**src/rtl/stream_arb_pkg.sv**
```systemverilog
// Shared types and width helpers for the stream round-robin arbiter.
package stream_arb_pkg;

  typedef enum logic [0:0] {
    StIdle = 1'b0,
    StBusy = 1'b1
  } arb_state_e;

  // Requester index width; never narrower than one bit.
  function automatic int unsigned id_width(input int unsigned n);
    return (n <= 2) ? 1 : $clog2(n);
  endfunction

endpackage

```
**src/rtl/rr_pick.sv**
```systemverilog
// Rotating-priority picker: first set request at or above rr_ptr, wrapping around.
module rr_pick
  import stream_arb_pkg::*;
#(
  parameter int unsigned N_REQ = 4,
  parameter int unsigned ID_W  = id_width(N_REQ)
) (
  input  logic [N_REQ-1:0] req,
  input  logic [ID_W-1:0]  rr_ptr,
  output logic             any,
  output logic [ID_W-1:0]  idx
);

  logic [2*N_REQ-1:0] w_dbl;
  logic [N_REQ-1:0]   w_rot;

  // Bit k of w_rot is requester (rr_ptr + k) mod N_REQ.
  assign w_dbl = {req, req} >> rr_ptr;
  assign w_rot = w_dbl[N_REQ-1:0];
  assign any   = |req;

  always_comb begin
    int v_sum;
    v_sum = 0;
    idx   = '0;
    // Walk downward so the lowest rotated offset wins.
    for (int k = int'(N_REQ) - 1; k >= 0; k--) begin
      if (w_rot[k]) begin
        v_sum = int'(rr_ptr) + k;
      end
    end
    if (v_sum >= int'(N_REQ)) begin
      v_sum = v_sum - int'(N_REQ);
    end
    idx = ID_W'(v_sum);
  end

endmodule

```
**src/rtl/stream_rr_arbiter.sv**
```systemverilog
// Round-robin burst arbiter merging N_REQ valid/ready streams into one registered stream.
module stream_rr_arbiter
  import stream_arb_pkg::*;
#(
  parameter  int unsigned DATA_W    = 8,
  parameter  int unsigned N_REQ     = 4,
  parameter  int unsigned MAX_BURST = 4,
  localparam int unsigned ID_W      = id_width(N_REQ)
) (
  input  logic                    clk,
  input  logic                    rst,
  input  logic [N_REQ*DATA_W-1:0] in_data,
  input  logic [N_REQ-1:0]        in_valid,
  input  logic [N_REQ-1:0]        in_last,
  output logic [N_REQ-1:0]        in_ready,
  output logic [DATA_W-1:0]       out_data,
  output logic [ID_W-1:0]         out_id,
  output logic                    out_valid,
  input  logic                    out_ready
);

  arb_state_e        r_state;
  logic [ID_W-1:0]   r_rr_ptr;
  logic [ID_W-1:0]   r_grant;
  logic [7:0]        r_beat_cnt;
  logic              r_out_valid;
  logic [DATA_W-1:0] r_out_data;
  logic [ID_W-1:0]   r_out_id;

  logic [N_REQ-1:0][DATA_W-1:0] w_data_arr;
  logic                         w_pick_any;
  logic [ID_W-1:0]              w_pick_idx;
  logic                         w_busy;
  logic                         w_sel_valid;
  logic                         w_sel_last;
  logic                         w_slot_free;
  logic                         w_accept;
  logic [7:0]                   w_cnt_next;
  logic                         w_burst_full;
  logic                         w_release;
  logic [ID_W-1:0]              w_next_ptr;

  rr_pick #(
    .N_REQ (N_REQ),
    .ID_W  (ID_W)
  ) u_rr_pick (
    .req    (in_valid),
    .rr_ptr (r_rr_ptr),
    .any    (w_pick_any),
    .idx    (w_pick_idx)
  );

  assign w_data_arr   = in_data;
  assign w_busy       = (r_state == StBusy);
  assign w_sel_valid  = in_valid[r_grant];
  assign w_sel_last   = in_last[r_grant];
  assign w_slot_free  = !r_out_valid || out_ready;
  assign w_accept     = w_busy && w_sel_valid && w_slot_free;
  assign w_cnt_next   = r_beat_cnt + 8'd1;
  assign w_burst_full = (w_cnt_next == 8'(MAX_BURST));
  // Any one of the three causes ends the grant; they collapse into one release.
  assign w_release    = w_busy && (!w_sel_valid || (w_accept && (w_sel_last || w_burst_full)));
  assign w_next_ptr   = (r_grant == ID_W'(N_REQ - 1)) ? '0 : r_grant + 1'b1;

  always_comb begin
    in_ready = '0;
    if (w_busy) begin
      in_ready[r_grant] = w_slot_free;
    end
  end

  always_ff @(posedge clk or negedge rst) begin
    if (!rst) begin
      r_state    <= StIdle;
      r_rr_ptr   <= '0;
      r_grant    <= '0;
      r_beat_cnt <= '0;
    end else begin
      unique case (r_state)
        StIdle: begin
          if (w_pick_any) begin
            r_grant    <= w_pick_idx;
            r_beat_cnt <= '0;
            r_state    <= StBusy;
          end
        end
        StBusy: begin
          if (w_accept) begin
            r_beat_cnt <= w_cnt_next;
          end
          if (w_release) begin
            r_rr_ptr <= w_next_ptr;
            r_state  <= StIdle;
          end
        end
        default: r_state <= StIdle;
      endcase
    end
  end

  always_ff @(posedge clk or negedge rst) begin
    if (!rst) begin
      r_out_valid <= 1'b0;
      r_out_data  <= '0;
      r_out_id    <= '0;
    end else if (w_accept) begin
      r_out_valid <= 1'b1;
      r_out_data  <= w_data_arr[r_grant];
      r_out_id    <= r_grant;
    end else if (out_ready) begin
      r_out_valid <= 1'b0;
    end
  end

  assign out_valid = r_out_valid;
  assign out_data  = r_out_data;
  assign out_id    = r_out_id;

endmodule

```
**config.mk**
```make
export PLATFORM = ihp-sg13g2
export DESIGN_NAME = stream_rr_arbiter
export DESIGN_NICKNAME = d
export VERILOG_FILES = /design/src/rtl/stream_arb_pkg.sv /design/src/rtl/rr_pick.sv /design/src/rtl/stream_rr_arbiter.sv
export SDC_FILE = /design/constraint.sdc
export NUM_CORES = 1
export LEC_CHECK = 0
export ABC_AREA = 1
export BUFFER_PORTS_ARGS = -buffer_cell sg13g2_buf_2
export CORE_MARGIN = 20
export CORE_UTILIZATION = 25
export CTS_CLUSTER_SIZE = 5
export DETAILED_ROUTE_END_ITERATION = 12
export HOLD_SLACK_MARGIN = 0.03
export PLACE_DENSITY = 0.48
export SLEW_MARGIN = 30
export SYNTH_ARGS = -nofsm -noshare
export SYNTH_HDL_FRONTEND = slang
export SYNTH_SLANG_ARGS = --single-unit
```
**constraint.sdc**
```tcl
create_clock -name clk -period 1.2 [get_ports clk]
set_clock_uncertainty 0.1 [all_clocks]
set_input_delay 0.24 -clock clk [delete_from_list [all_inputs] [get_ports clk]]
set_output_delay 0.24 -clock clk [all_outputs]
set_load 0.01 [all_outputs]
```
* Yosys cells after proc, flatten, opt, wreduce, memory -nomap -nowiden
Index checks and enable logic that the tools add are counted.
** Word-level totals
- Bits in registers :: 24
- Input port bits :: 43
- Output and inout bits :: 15
** Cells by class
- Add/subtract/negate cells :: 6
- $lt $le $gt $ge :: 3
- Eq/ne operators :: 4
- Shift-type cells :: 1
- Multiplexer cells :: 23
- Bitwise logic cells :: 2
- Reduce and logical (&&, ||, !) cells :: 15
** Operators by type and width (number)
- 32-bit two-way mux :: 4
- 32-bit by 4-bit greater-or-equal comparator with 1-bit output (second input constant) :: 1
- 8-bit two-way mux :: 3
- 8-bit binary-select mux with 2-bit select :: 1
- 8-bit case mux with 2 select lines :: 1
- 8-bit by 1-bit adder with 8-bit output (second input constant) :: 1
- 8-bit by 3-bit == test with 1-bit output (second input constant) :: 1
- 8-bit by 2-bit right shift with 4-bit output :: 1
- 1-bit two-way mux :: 7
- 2-bit by 2-bit adder with 3-bit output (second input constant) :: 2
- 2-bit AND reduction :: 3
- 1-bit logical AND :: 5
- 4-bit bitwise AND :: 1
- 1-bit binary-select mux with 2-bit select :: 2
- 2-bit two-way mux :: 2
- 4-bit two-way mux :: 1
- 2-bit by 1-bit != test with 1-bit output (second input constant) :: 2
- 4-bit OR reduction :: 1
- 2-bit by 1-bit adder with 3-bit output (second input constant) :: 1
- 1-bit logical OR :: 3
- 2-bit by 3-bit < comparator with 1-bit output (second input constant) :: 1
- 2-bit by 1-bit adder with 2-bit output (second input constant) :: 1
- 1-bit demux with 2-bit select :: 1
- 2-bit == test (second input constant) :: 1
- 6 further kinds :: 7

* Depth between registers and ports, before layout
Gate-level depths: netlist of the first run.
- Depth after elaboration :: 9
- Mapped depth :: 12
- Mapped depth without buffers :: 11

* Cells and area by module
Synthesis of the first run repeated with hierarchy kept, for this count alone.
** Second synthesis, totals
- Cell total of the unflattened synthesis :: 232
- Area total of the unflattened synthesis :: 3015.0 um2
** Modules (own cells, without submodules)
- stream_rr_arbiter :: times used 1, cells each 188, area an instance 2624.9 um2
- rr_pick :: times used 1, cells each 44, area an instance 390.1 um2

* Least setup slack after synthesis of the first run
Ideal clock, no wire load.
- Path kind :: flip-flop to flip-flop
- From :: register r_grant[0]
- To :: register r_out_data[0], in the netlist out_data[0]
- Data arrival time :: 839 ps
- Required time :: 981 ps
- Slack :: 142 ps
- Cell stages (with the launch flop) :: 10
- Path buffers :: 1
- Period minus slack after synthesis :: 1058 ps
- Path through :: dfrbpq_1 > inv_2 > nand2_1 > nor2_1 > nor2_1 > nand2_1 > nand2_2 > buf_4 > a21oi_1 > a21o_1
** On the way
- Word-level cells in the longest chain between the ends :: 4
- Elaborated cells on any way between the ends :: 6
- Classes of those cells :: 4 x mux; 2 x reduce/logical
** Ends and longest elaborated chain
- from (decl) :: RTL line stream_rr_arbiter.sv:24 : logic [ID_W-1:0] r_grant;
- from (signal assigned) :: RTL line stream_rr_arbiter.sv:82 : r_grant <= w_pick_idx;
- 1-bit binary-select mux with 2-bit select :: RTL line stream_rr_arbiter.sv:55 : assign w_sel_valid = in_valid[r_grant];
- 1-bit two-way mux (not written as such) :: RTL line stream_rr_arbiter.sv:55
- 1-bit logical AND (2 in a row) :: RTL line stream_rr_arbiter.sv:58 : assign w_accept = w_busy && w_sel_valid && w_slot_free;
- to (signal assigned) :: RTL line stream_rr_arbiter.sv:108 : r_out_data <= w_data_arr[r_grant];
- to (decl) :: RTL line stream_rr_arbiter.sv:27 : logic [DATA_W-1:0] r_out_data;
Parallel ways exist; a longest one is shown, timed or not. The select of a mux whose other input is x is not followed.
A chain may end at the register's enable or synchronous reset.

* Worst setup path after layout of the first run
- From :: register r_grant[0]
- To :: output in_ready[0]
** On the way
- Word-level cells in the longest chain between the ends :: 6
- Elaborated cells on any way between the ends :: 7
- Classes of those cells :: 2 x order compare; 3 x mux; 1 x bitwise; 1 x reduce/logical
** Ends and longest elaborated chain
- 2-bit by 3-bit < comparator with 1-bit output (not written as such) / 2-bit by 1-bit greater-or-equal comparator with 1-bit output (equally long branches) :: RTL line stream_rr_arbiter.sv:68 : in_ready[r_grant] = w_slot_free;
- 1-bit logical AND (not written as such) :: RTL line stream_rr_arbiter.sv:68
- 1-bit two-way mux (not written as such) :: RTL line stream_rr_arbiter.sv:68
- 1-bit demux with 2-bit select * :: RTL line stream_rr_arbiter.sv:68
- 4-bit bitwise AND (no source line) *
- 4-bit two-way mux * :: RTL line stream_rr_arbiter.sv:67 : if (w_busy) begin
- to (decl) :: RTL line stream_rr_arbiter.sv:15 : output logic [N_REQ-1:0] in_ready,
Mark *: on every way between the ends. The rest lies on a longest branch, timed or not.

==> results of run 1 <==
[synthesized netlist by cell type]
| cell type | number |
|---|---|
| buf_8 | 1 |
| xnor2_1 | 1 |
| a21o_1 | 8 |
| a22oi_1 | 18 |
| nor2_1 | 21 |
| inv_1 | 19 |
| nand2b_1 | 2 |
| inv_2 | 4 |
| o21ai_1 | 10 |
| buf_4 | 1 |
| a21oi_1 | 17 |
| nand4_1 | 1 |
| nor2b_1 | 3 |
| nand3b_1 | 1 |
| nand2b_2 | 1 |
| nand3_1 | 9 |
| nor4_1 | 1 |
| nand2_1 | 48 |
| dfrbpq_1 | 24 |
| nor2_2 | 3 |
| nand2_2 | 5 |
| nor3_1 | 4 |
| buf_2 | 1 |
[final timing paths]
check / start / to / slack (ns) / cells after the start
max reg2reg: r_grant[0] / r_beat_cnt[3] / 0.10 / 9
max: r_grant[0] / in_ready[0] / 0.08 / 4
min in group asynchronous: rst / out_data[5] / 0.20 / 1
min: out_ready / out_valid / 0.1 / 2
min reg2reg: out_id[0] / out_id[0] / 0.19 / 2
max in group asynchronous: rst / r_beat_cnt[3] / 0.56 / 2
[what timing repair did]
item                       in CTS  in global routing
setup buffers                   2                  6
setup endpoints to repair       1                 23
pin swaps                       1                  4
gates resized for setup         2                 19
cloned                          0                  0
[stage by stage]
step	hold slack, ns	setup TNS [ns]
2_1_floorplan	0.171	0
3_3_place_gp	0.183	0
3_5_place_dp	0.183	0
4_1_cts	0.0879	0
5_1_grt	0.0950	-0.0316
6_report	0.0961	0
[worst reg2reg max path, stage by stage (launching register included)]
cell and delay [ns]:
dfrbpq_2 0.22, inv_2 0.04, nand2_1 0.06, nor2_1 0.08, nor2_2 0.05, nand2_2 0.04
nand2_2 0.09, buf_4 0.11, o21ai_1 0.13, o21ai_1 0.07
[registers in the layout (all words and copies together), names as in the netlist]
signal / cells
r_state: 1
r_rr_ptr: 2
out_data: 8
out_valid: 1
out_id: 2
r_beat_cnt: 8
r_grant: 2
[layout make-up]
class                      instances  area, um^2  share of cell area
clock buffer                       5        72.6              0.0201
inverter                          23         138              0.0381
multi-input combinational        153        1400               0.386
sequential                        24        1180               0.327
timing repair buffer              95         826               0.228
[logic make-up (layout without fill, tap and decap cells)]
logic type             Yosys count  in the layout  share of synthesized area
buffers and inverters           26            123                     0.0662
flip-flops                      24             24                      0.434
XOR/XNOR                         1              1                    0.00535
AND/OR/NAND/NOR                 99             99                      0.295
AO/OA/AOI/OAI                   53             53                      0.200
[layer usage]
layer / vias up / wire length, um / part of all wire / track usage
Metal3: 12 / 2920 / 0.43 / 0.0705
Metal2: 728 / 3850 / 0.56 / 0.115
Metal1: 897 / - / - / -
Metal5: - / 0 / 0 / 0
Metal4: 0 / 57 / 0.0083 / 0
[power breakdown]
part | internal (mW) | switching [mW]
registers | 1.51 | 0.127
clock network | 0.154 | 0.167
logic | 0.789 | 1.01
total | 2.46 | 1.30
==> reports/summary.txt, run 1 <==
most common cell after layout, fill and taps aside - buf_2
CP max-delay cell - dfrbpq_2
H-tree depth - 2
Worst slew margin - 0.932
static leakage - 419 nW
Die ar. - 20800 um^2
worst path cell trace - buf_2 > nor2_2 > nor2b_1 > buf_2
placed cells - 288
placed standard-cell area - 3430 um^2
register bit count reported by yosys - 24
share of cells above drive strength 1 - 0.343
CTS Root Buffer Type - buf_4
DR iter-0 viols - 70
utilization after layout - 0.355
WP data required - 0.86 ns
largest net degree at the start of global routing - 9
Final nets - 345
Antenna Cells - 0
Final Setup Violations - 0
first-pass GRT wire length - 10600 um
GRT Util Overall - 0.0450
sequential area share after synthesis - 0.434
gr ovfl total - 0
Syn Nets - 246
max incr delay on CP - 0.22 ns
detailed placer's ending HPWL - 5740 um
DR vias/cell - 5.46
drt first pass iters - 4
Final ANT Viol Nets - 0
Final period util - 0.934
fin. max-slew vios - 0
area leader, netlist - dfrbpq_1
n_taps - 0
largest cells by area after synthesis - dfrbpq_1, nand2_1, a22oi_1
initial antenna violation count - 0
Initial Util - 0.266
drt wl/cell - 22.8 um
CP Class - flop to primary output
worst hold path type - input port to flop
yosys synthesis warning count - 1
number of global-route vias before repair - 1652
CP dominant cell by count - buf_2
Die Span Y - 144 um
Post-CTS Hold Fix Bufs - 0
final hold violations - 0
Vias - 1637
CP Launch Type - flop
max-fanout violation count - 0
worst path arrival time - 0.78 ns
syn avg cell area - 13.4 um^2
Worst-Skew Late Latency - 0.19 ns
Tightest Pin Transition - 0.169 ns
CTS tree - done
CTS sink count - 24
RSZ-0062 raised after global routing - true
row count - 26
CTS Buffer Depth - 2
commonest cells after routing, fill and taps aside - buf_2, nand2_1, buf_1
routability cong. - 0.540
CP endpoint kind - primary output
Finished Layout Cells - 300
Tmin final - 1.12 ns
Yosys top cell area share - 0.434
area delta synth->final - 33.3%
DRT Wirelength - 6830 um
Clock transition at path regs - 0.04 ns
post-synthesis cell area - 2710 um^2
I/O pins - 58
Remaining DRCs - 0
final setup margin - 0.0793 ns
worst IR drop on VDD - 15.5 mV
fillers - 720
fmax - 892 MHz
Gate Count Post-Synth - 203
post-route design area - 3620 um^2
Design Power - 3.76 mW
WP buf/inv - 2
PwrDens - 1040 nW/um^2
outcome - finished clean
CP max FO - 6
total core area - 10200 um^2
synth unique cells - 23
worst slack at placement - 0.00429 ns
Die X-Extent - 144 um
# port buffers - 57
critical path's top delay family - flip-flops
CTS Buf Count - 5
MaxCap Viol Count - 0
(Power assumes the default switching activity.)
==> run 2: changes to the inputs <==
- RECOVER_POWER: default -> 100
==> reports/summary.txt, run 2 (synthesis gave the netlist of run 1 again) <==
Final period util - 0.934
worst IR drop on VDD - 15.5 mV
CTS Buf Count - 5
placed cells - 288
gr ovfl total - 0
final hold violations - 0
Final nets - 345
worst path arrival time - 0.78 ns
# port buffers - 57
most common cell after layout, fill and taps aside - buf_2
hold slack - 0.0959 ns
CTS tree - done
WP data required - 0.86 ns
Worst-Skew Late Latency - 0.19 ns
post-route design area - 3590 um^2
placed standard-cell area - 3430 um^2
Clock transition at path regs - 0.05 ns
utilization after layout - 0.352
DR vias/cell - 5.45
Final Setup Violations - 0
fin. max-slew vios - 0
H-tree depth - 2
DR iter-0 viols - 65
Design Power - 3.72 mW
Finished Layout Cells - 300
CP Launch Type - flop
PwrDens - 1040 nW/um^2
Initial Util - 0.266
Die Span Y - 144 um
routability cong. - 0.540
Antenna Cells - 0
Die ar. - 20800 um^2
Vias - 1635
Net Sw Power - 1.30 mW
outcome - finished clean
drt first pass iters - 4
commonest cells after routing, fill and taps aside - buf_2, nand2_1, buf_1
Worst slew margin - 0.910
worst hold path type - input port to flop
CTS sink count - 24
row count - 26
WHS Path Cells - 2
MaxCap Viol Count - 0
largest net degree at the start of global routing - 9
internal power - 2.43 mW
area delta synth->final - 32.4%
static leakage - 418 nW
Die X-Extent - 144 um
max-fanout violation count - 0
share of cells above drive strength 1 - 0.300
Tmin final - 1.12 ns
Remaining DRCs - 0
Final ANT Viol Nets - 0
worst slack at placement - 0.00429 ns
RSZ-0062 raised after global routing - true
DRT Wirelength - 6820 um
total core area - 10200 um^2
GRT Util Overall - 0.0450
Logic pwr share - 0.474
fmax - 892 MHz
I/O pins - 58
CP Class - flop to primary output
Tightest Pin Transition - 0.226 ns
n_taps - 0
Flop pwr share - 0.440
drt wl/cell - 22.7 um
CTS Buffer Depth - 2
switch share - 0.349
Setup TNS - 0 ns
final setup margin - 0.0794 ns
initial antenna violation count - 0
detailed placer's ending HPWL - 5740 um
CTS Root Buffer Type - buf_4
first-pass GRT wire length - 10600 um
R2R depth - 9
number of global-route vias before repair - 1652
CP max FO - 6
fillers - 728
CP endpoint kind - primary output
clock power share - 0.086
[run 2: cell count changes in the layout (fill, tap and decap cells not counted)]
cell | previous run | this run
nand2_2 | 8 | 7
nand2_1 | 45 | 46
buf_2 | 67 | 55
buf_1 | 26 | 38
[run 2: final timing paths]
check	start	slack, ns	endpoint
hold / removal	out_ready	0.1	out_valid
setup reg to reg	r_grant[0]	0.09	r_beat_cnt[3]
setup / recovery	r_grant[0]	0.08	in_ready[0]
hold reg to reg	out_id[0]	0.19	out_id[0]
max in group asynchronous	rst	0.42	out_data[1]
min in group asynchronous	rst	0.29	out_data[5]
[run 2: what timing repair did]
item / 4_1_cts / 5_1_grt
endpoints found under the setup margin: 1 / 23
pin swaps: 1 / 4
setup buffers: 2 / 6
hold buffers: 0 / 0
resized for setup: 2 / 19
[run 2: cell type report]
type	instances	area [um^2]	share of cell area
multi-input cells	153	1390	0.388
flip-flops and latches	24	1180	0.329
repair buffers	95	804	0.224
inverters	23	138	0.0384
clock buffers	5	72.6	0.0202
[run 2: worst max-delay path: stages, from the launching register on]
cell      delay (ns)
dfrbpq_2        0.22
buf_2           0.10
nor2_2          0.08
nor2b_1         0.11
buf_2           0.09
[run 2: power groups by stage]
stage / registers (mW) / logic (mW) / clock network, mW
5_1_grt: 1.66 / 2.01 / 0.362
6_report: 1.64 / 1.76 / 0.321
3_3_place_gp: 1.64 / 1.68 / 0
2_1_floorplan: 1.66 / 1.03 / 0
4_1_cts: 1.64 / 1.70 / 0.337
3_5_place_dp: 1.65 / 1.68 / 0
[run 2: metal layers]
layer   GRT usage  part of all wire  vias to the layer above  routed length [um]
Metal1          -                 -                      897                   -
Metal2      0.115              0.56                      717                3800
Metal3     0.0705              0.43                       21                2920
Metal4          0             0.016                        0                 106
Metal5          0                 0                        -                   0
==> run 3: changes to the inputs <==
- PLACE_DENSITY: 0.48 -> 0.55
==> reports/summary.txt, run 3 (synthesis gave the netlist of run 1 again) <==
Vias - 1628
GRT Util Overall - 0.0439
CTS Buffer Depth - 2
gr ovfl total - 0
outcome - finished clean
R2R Path Start - r_grant[0]
n_taps - 0
row count - 26
drt first pass iters - 4
CP max FO - 6
Final ANT Viol Nets - 0
worst path arrival time - 0.79 ns
Final Setup Violations - 0
r2r setup slk - 0.10 ns
Critical Path Start - r_grant[0]
number of global-route vias before repair - 1674
CTS Buf Count - 5
HP Start - out_ready
H-tree depth - 2
# port buffers - 57
Die Span Y - 144 um
fillers - 702
area delta synth->final - 29.6%
worst IR drop on VDD - 16.0 mV
final hold violations - 0
Remaining DRCs - 0
max incr delay on CP - 0.22 ns
Final period util - 0.941
WP data required - 0.86 ns
Tightest Pin Transition - 0.235 ns
commonest cells after routing, fill and taps aside - buf_2, nand2_1, buf_1
Metal2 Routed Length - 3440 um
R2R depth - 9
Tmin final - 1.13 ns
CP max-delay cell - dfrbpq_2
initial antenna violation count - 0
static leakage - 429 nW
CP Launch Type - flop
Finished Layout Cells - 293
Die ar. - 20800 um^2
Metal4 routed WL - 93 um
CTS tree - done
Initial Util - 0.266
drt wl/cell - 22.6 um
fmax - 885 MHz
wire length on Metal3 - 3100 um
PwrDens - 1050 nW/um^2
routability cong. - 0.559
WHS Path Cells - 2
largest net degree at the start of global routing - 9
Antenna Cells - 0
Post-CTS Hold Fix Bufs - 0
I/O pins - 58
share of cells above drive strength 1 - 0.280
MaxCap Viol Count - 0
Die X-Extent - 144 um
worst setup path end - in_ready[0]
Worst slew margin - 0.906
most common cell after layout, fill and taps aside - buf_2
CTS Root Buffer Type - buf_4
first-pass GRT wire length - 10400 um
RSZ-0062 raised after global routing - true
placed cells - 282
reg2reg end - r_beat_cnt[3]
CTS sink count - 24
CP Class - flop to primary output
Setup TNS - 0 ns
DR vias/cell - 5.56
detailed placer's ending HPWL - 5570 um
fin. max-slew vios - 0
Final nets - 338
Worst-Skew Late Latency - 0.19 ns
worst path cell trace - buf_1 > nor2_2 > nor2b_1 > buf_2
Clock transition at path regs - 0.05 ns
CP endpoint kind - primary output
worst hold path type - input port to flop
total core area - 10200 um^2
max-fanout violation count - 0
DR iter-0 viols - 95
DRT Wirelength - 6630 um
==> run 3: area by class of cell <==
cell class / count / area, um^2 / share of cell area
Multi-Input combinational cell: 153 / 1370 / 0.390
Sequential cell: 24 / 1180 / 0.336
Timing Repair Buffer: 88 / 755 / 0.215
Inverter: 23 / 136 / 0.0387
Clock buffer: 5 / 72.6 / 0.0206
==> run 3: how the worst min path moves through the flow <==
stage | endpoint | slack, ns
2_1_floorplan | r_beat_cnt[1] | 0.17
3_3_place_gp | r_beat_cnt[1] | 0.18
3_5_place_dp | r_beat_cnt[1] | 0.18
4_1_cts | out_valid | 0.09
5_1_grt | out_valid | 0.08
6_report | out_valid | 0.1
==> run 3: per-stage QoR <==
stage	hold slack (ns)	instance area [um^2]	util	setup slack, ns	total power, mW
after floorplan	0.171	2710	-	0.142	2.69
after global routing	0.0803	3520	0.345	-0.00294	3.97
after CTS	0.0911	3450	0.338	0.00238	3.63
after detailed placement	0.184	3370	0.331	-0.0233	3.29
final	0.0969	3520	0.345	0.0706	3.68
after global placement	0.182	3370	0.331	0.0275	3.28
==> run 3: routing by layer <==
metal   vias to the layer above  track usage  share of wire
Metal1                      885            -              -
Metal2                      721        0.107           0.52
Metal3                       22       0.0727           0.47
Metal4                        0            0          0.014
Metal5                        -            0              0
==> run 3: where the power goes <==
part,internal (mW),switching (mW)
Sequential,1.51,0.123
Combinational,0.738,0.983
Clock,0.154,0.167
Total,2.40,1.27
==> run 3: repair_timing <==
item / 4_1_cts / 5_1_grt
endpoints found under the setup margin: 2 / 26
pin swaps: 0 / 2
setup buffers: 0 / 6
gates resized for setup: 2 / 14
==> run 3: worst max-delay path: cells and delay by family (launching register included) <==
kind | cells | cell delay (ns)
buffers and inverters | 2 | 0.19
DFF | 1 | 0.22
and+or+nand+nor | 2 | 0.18
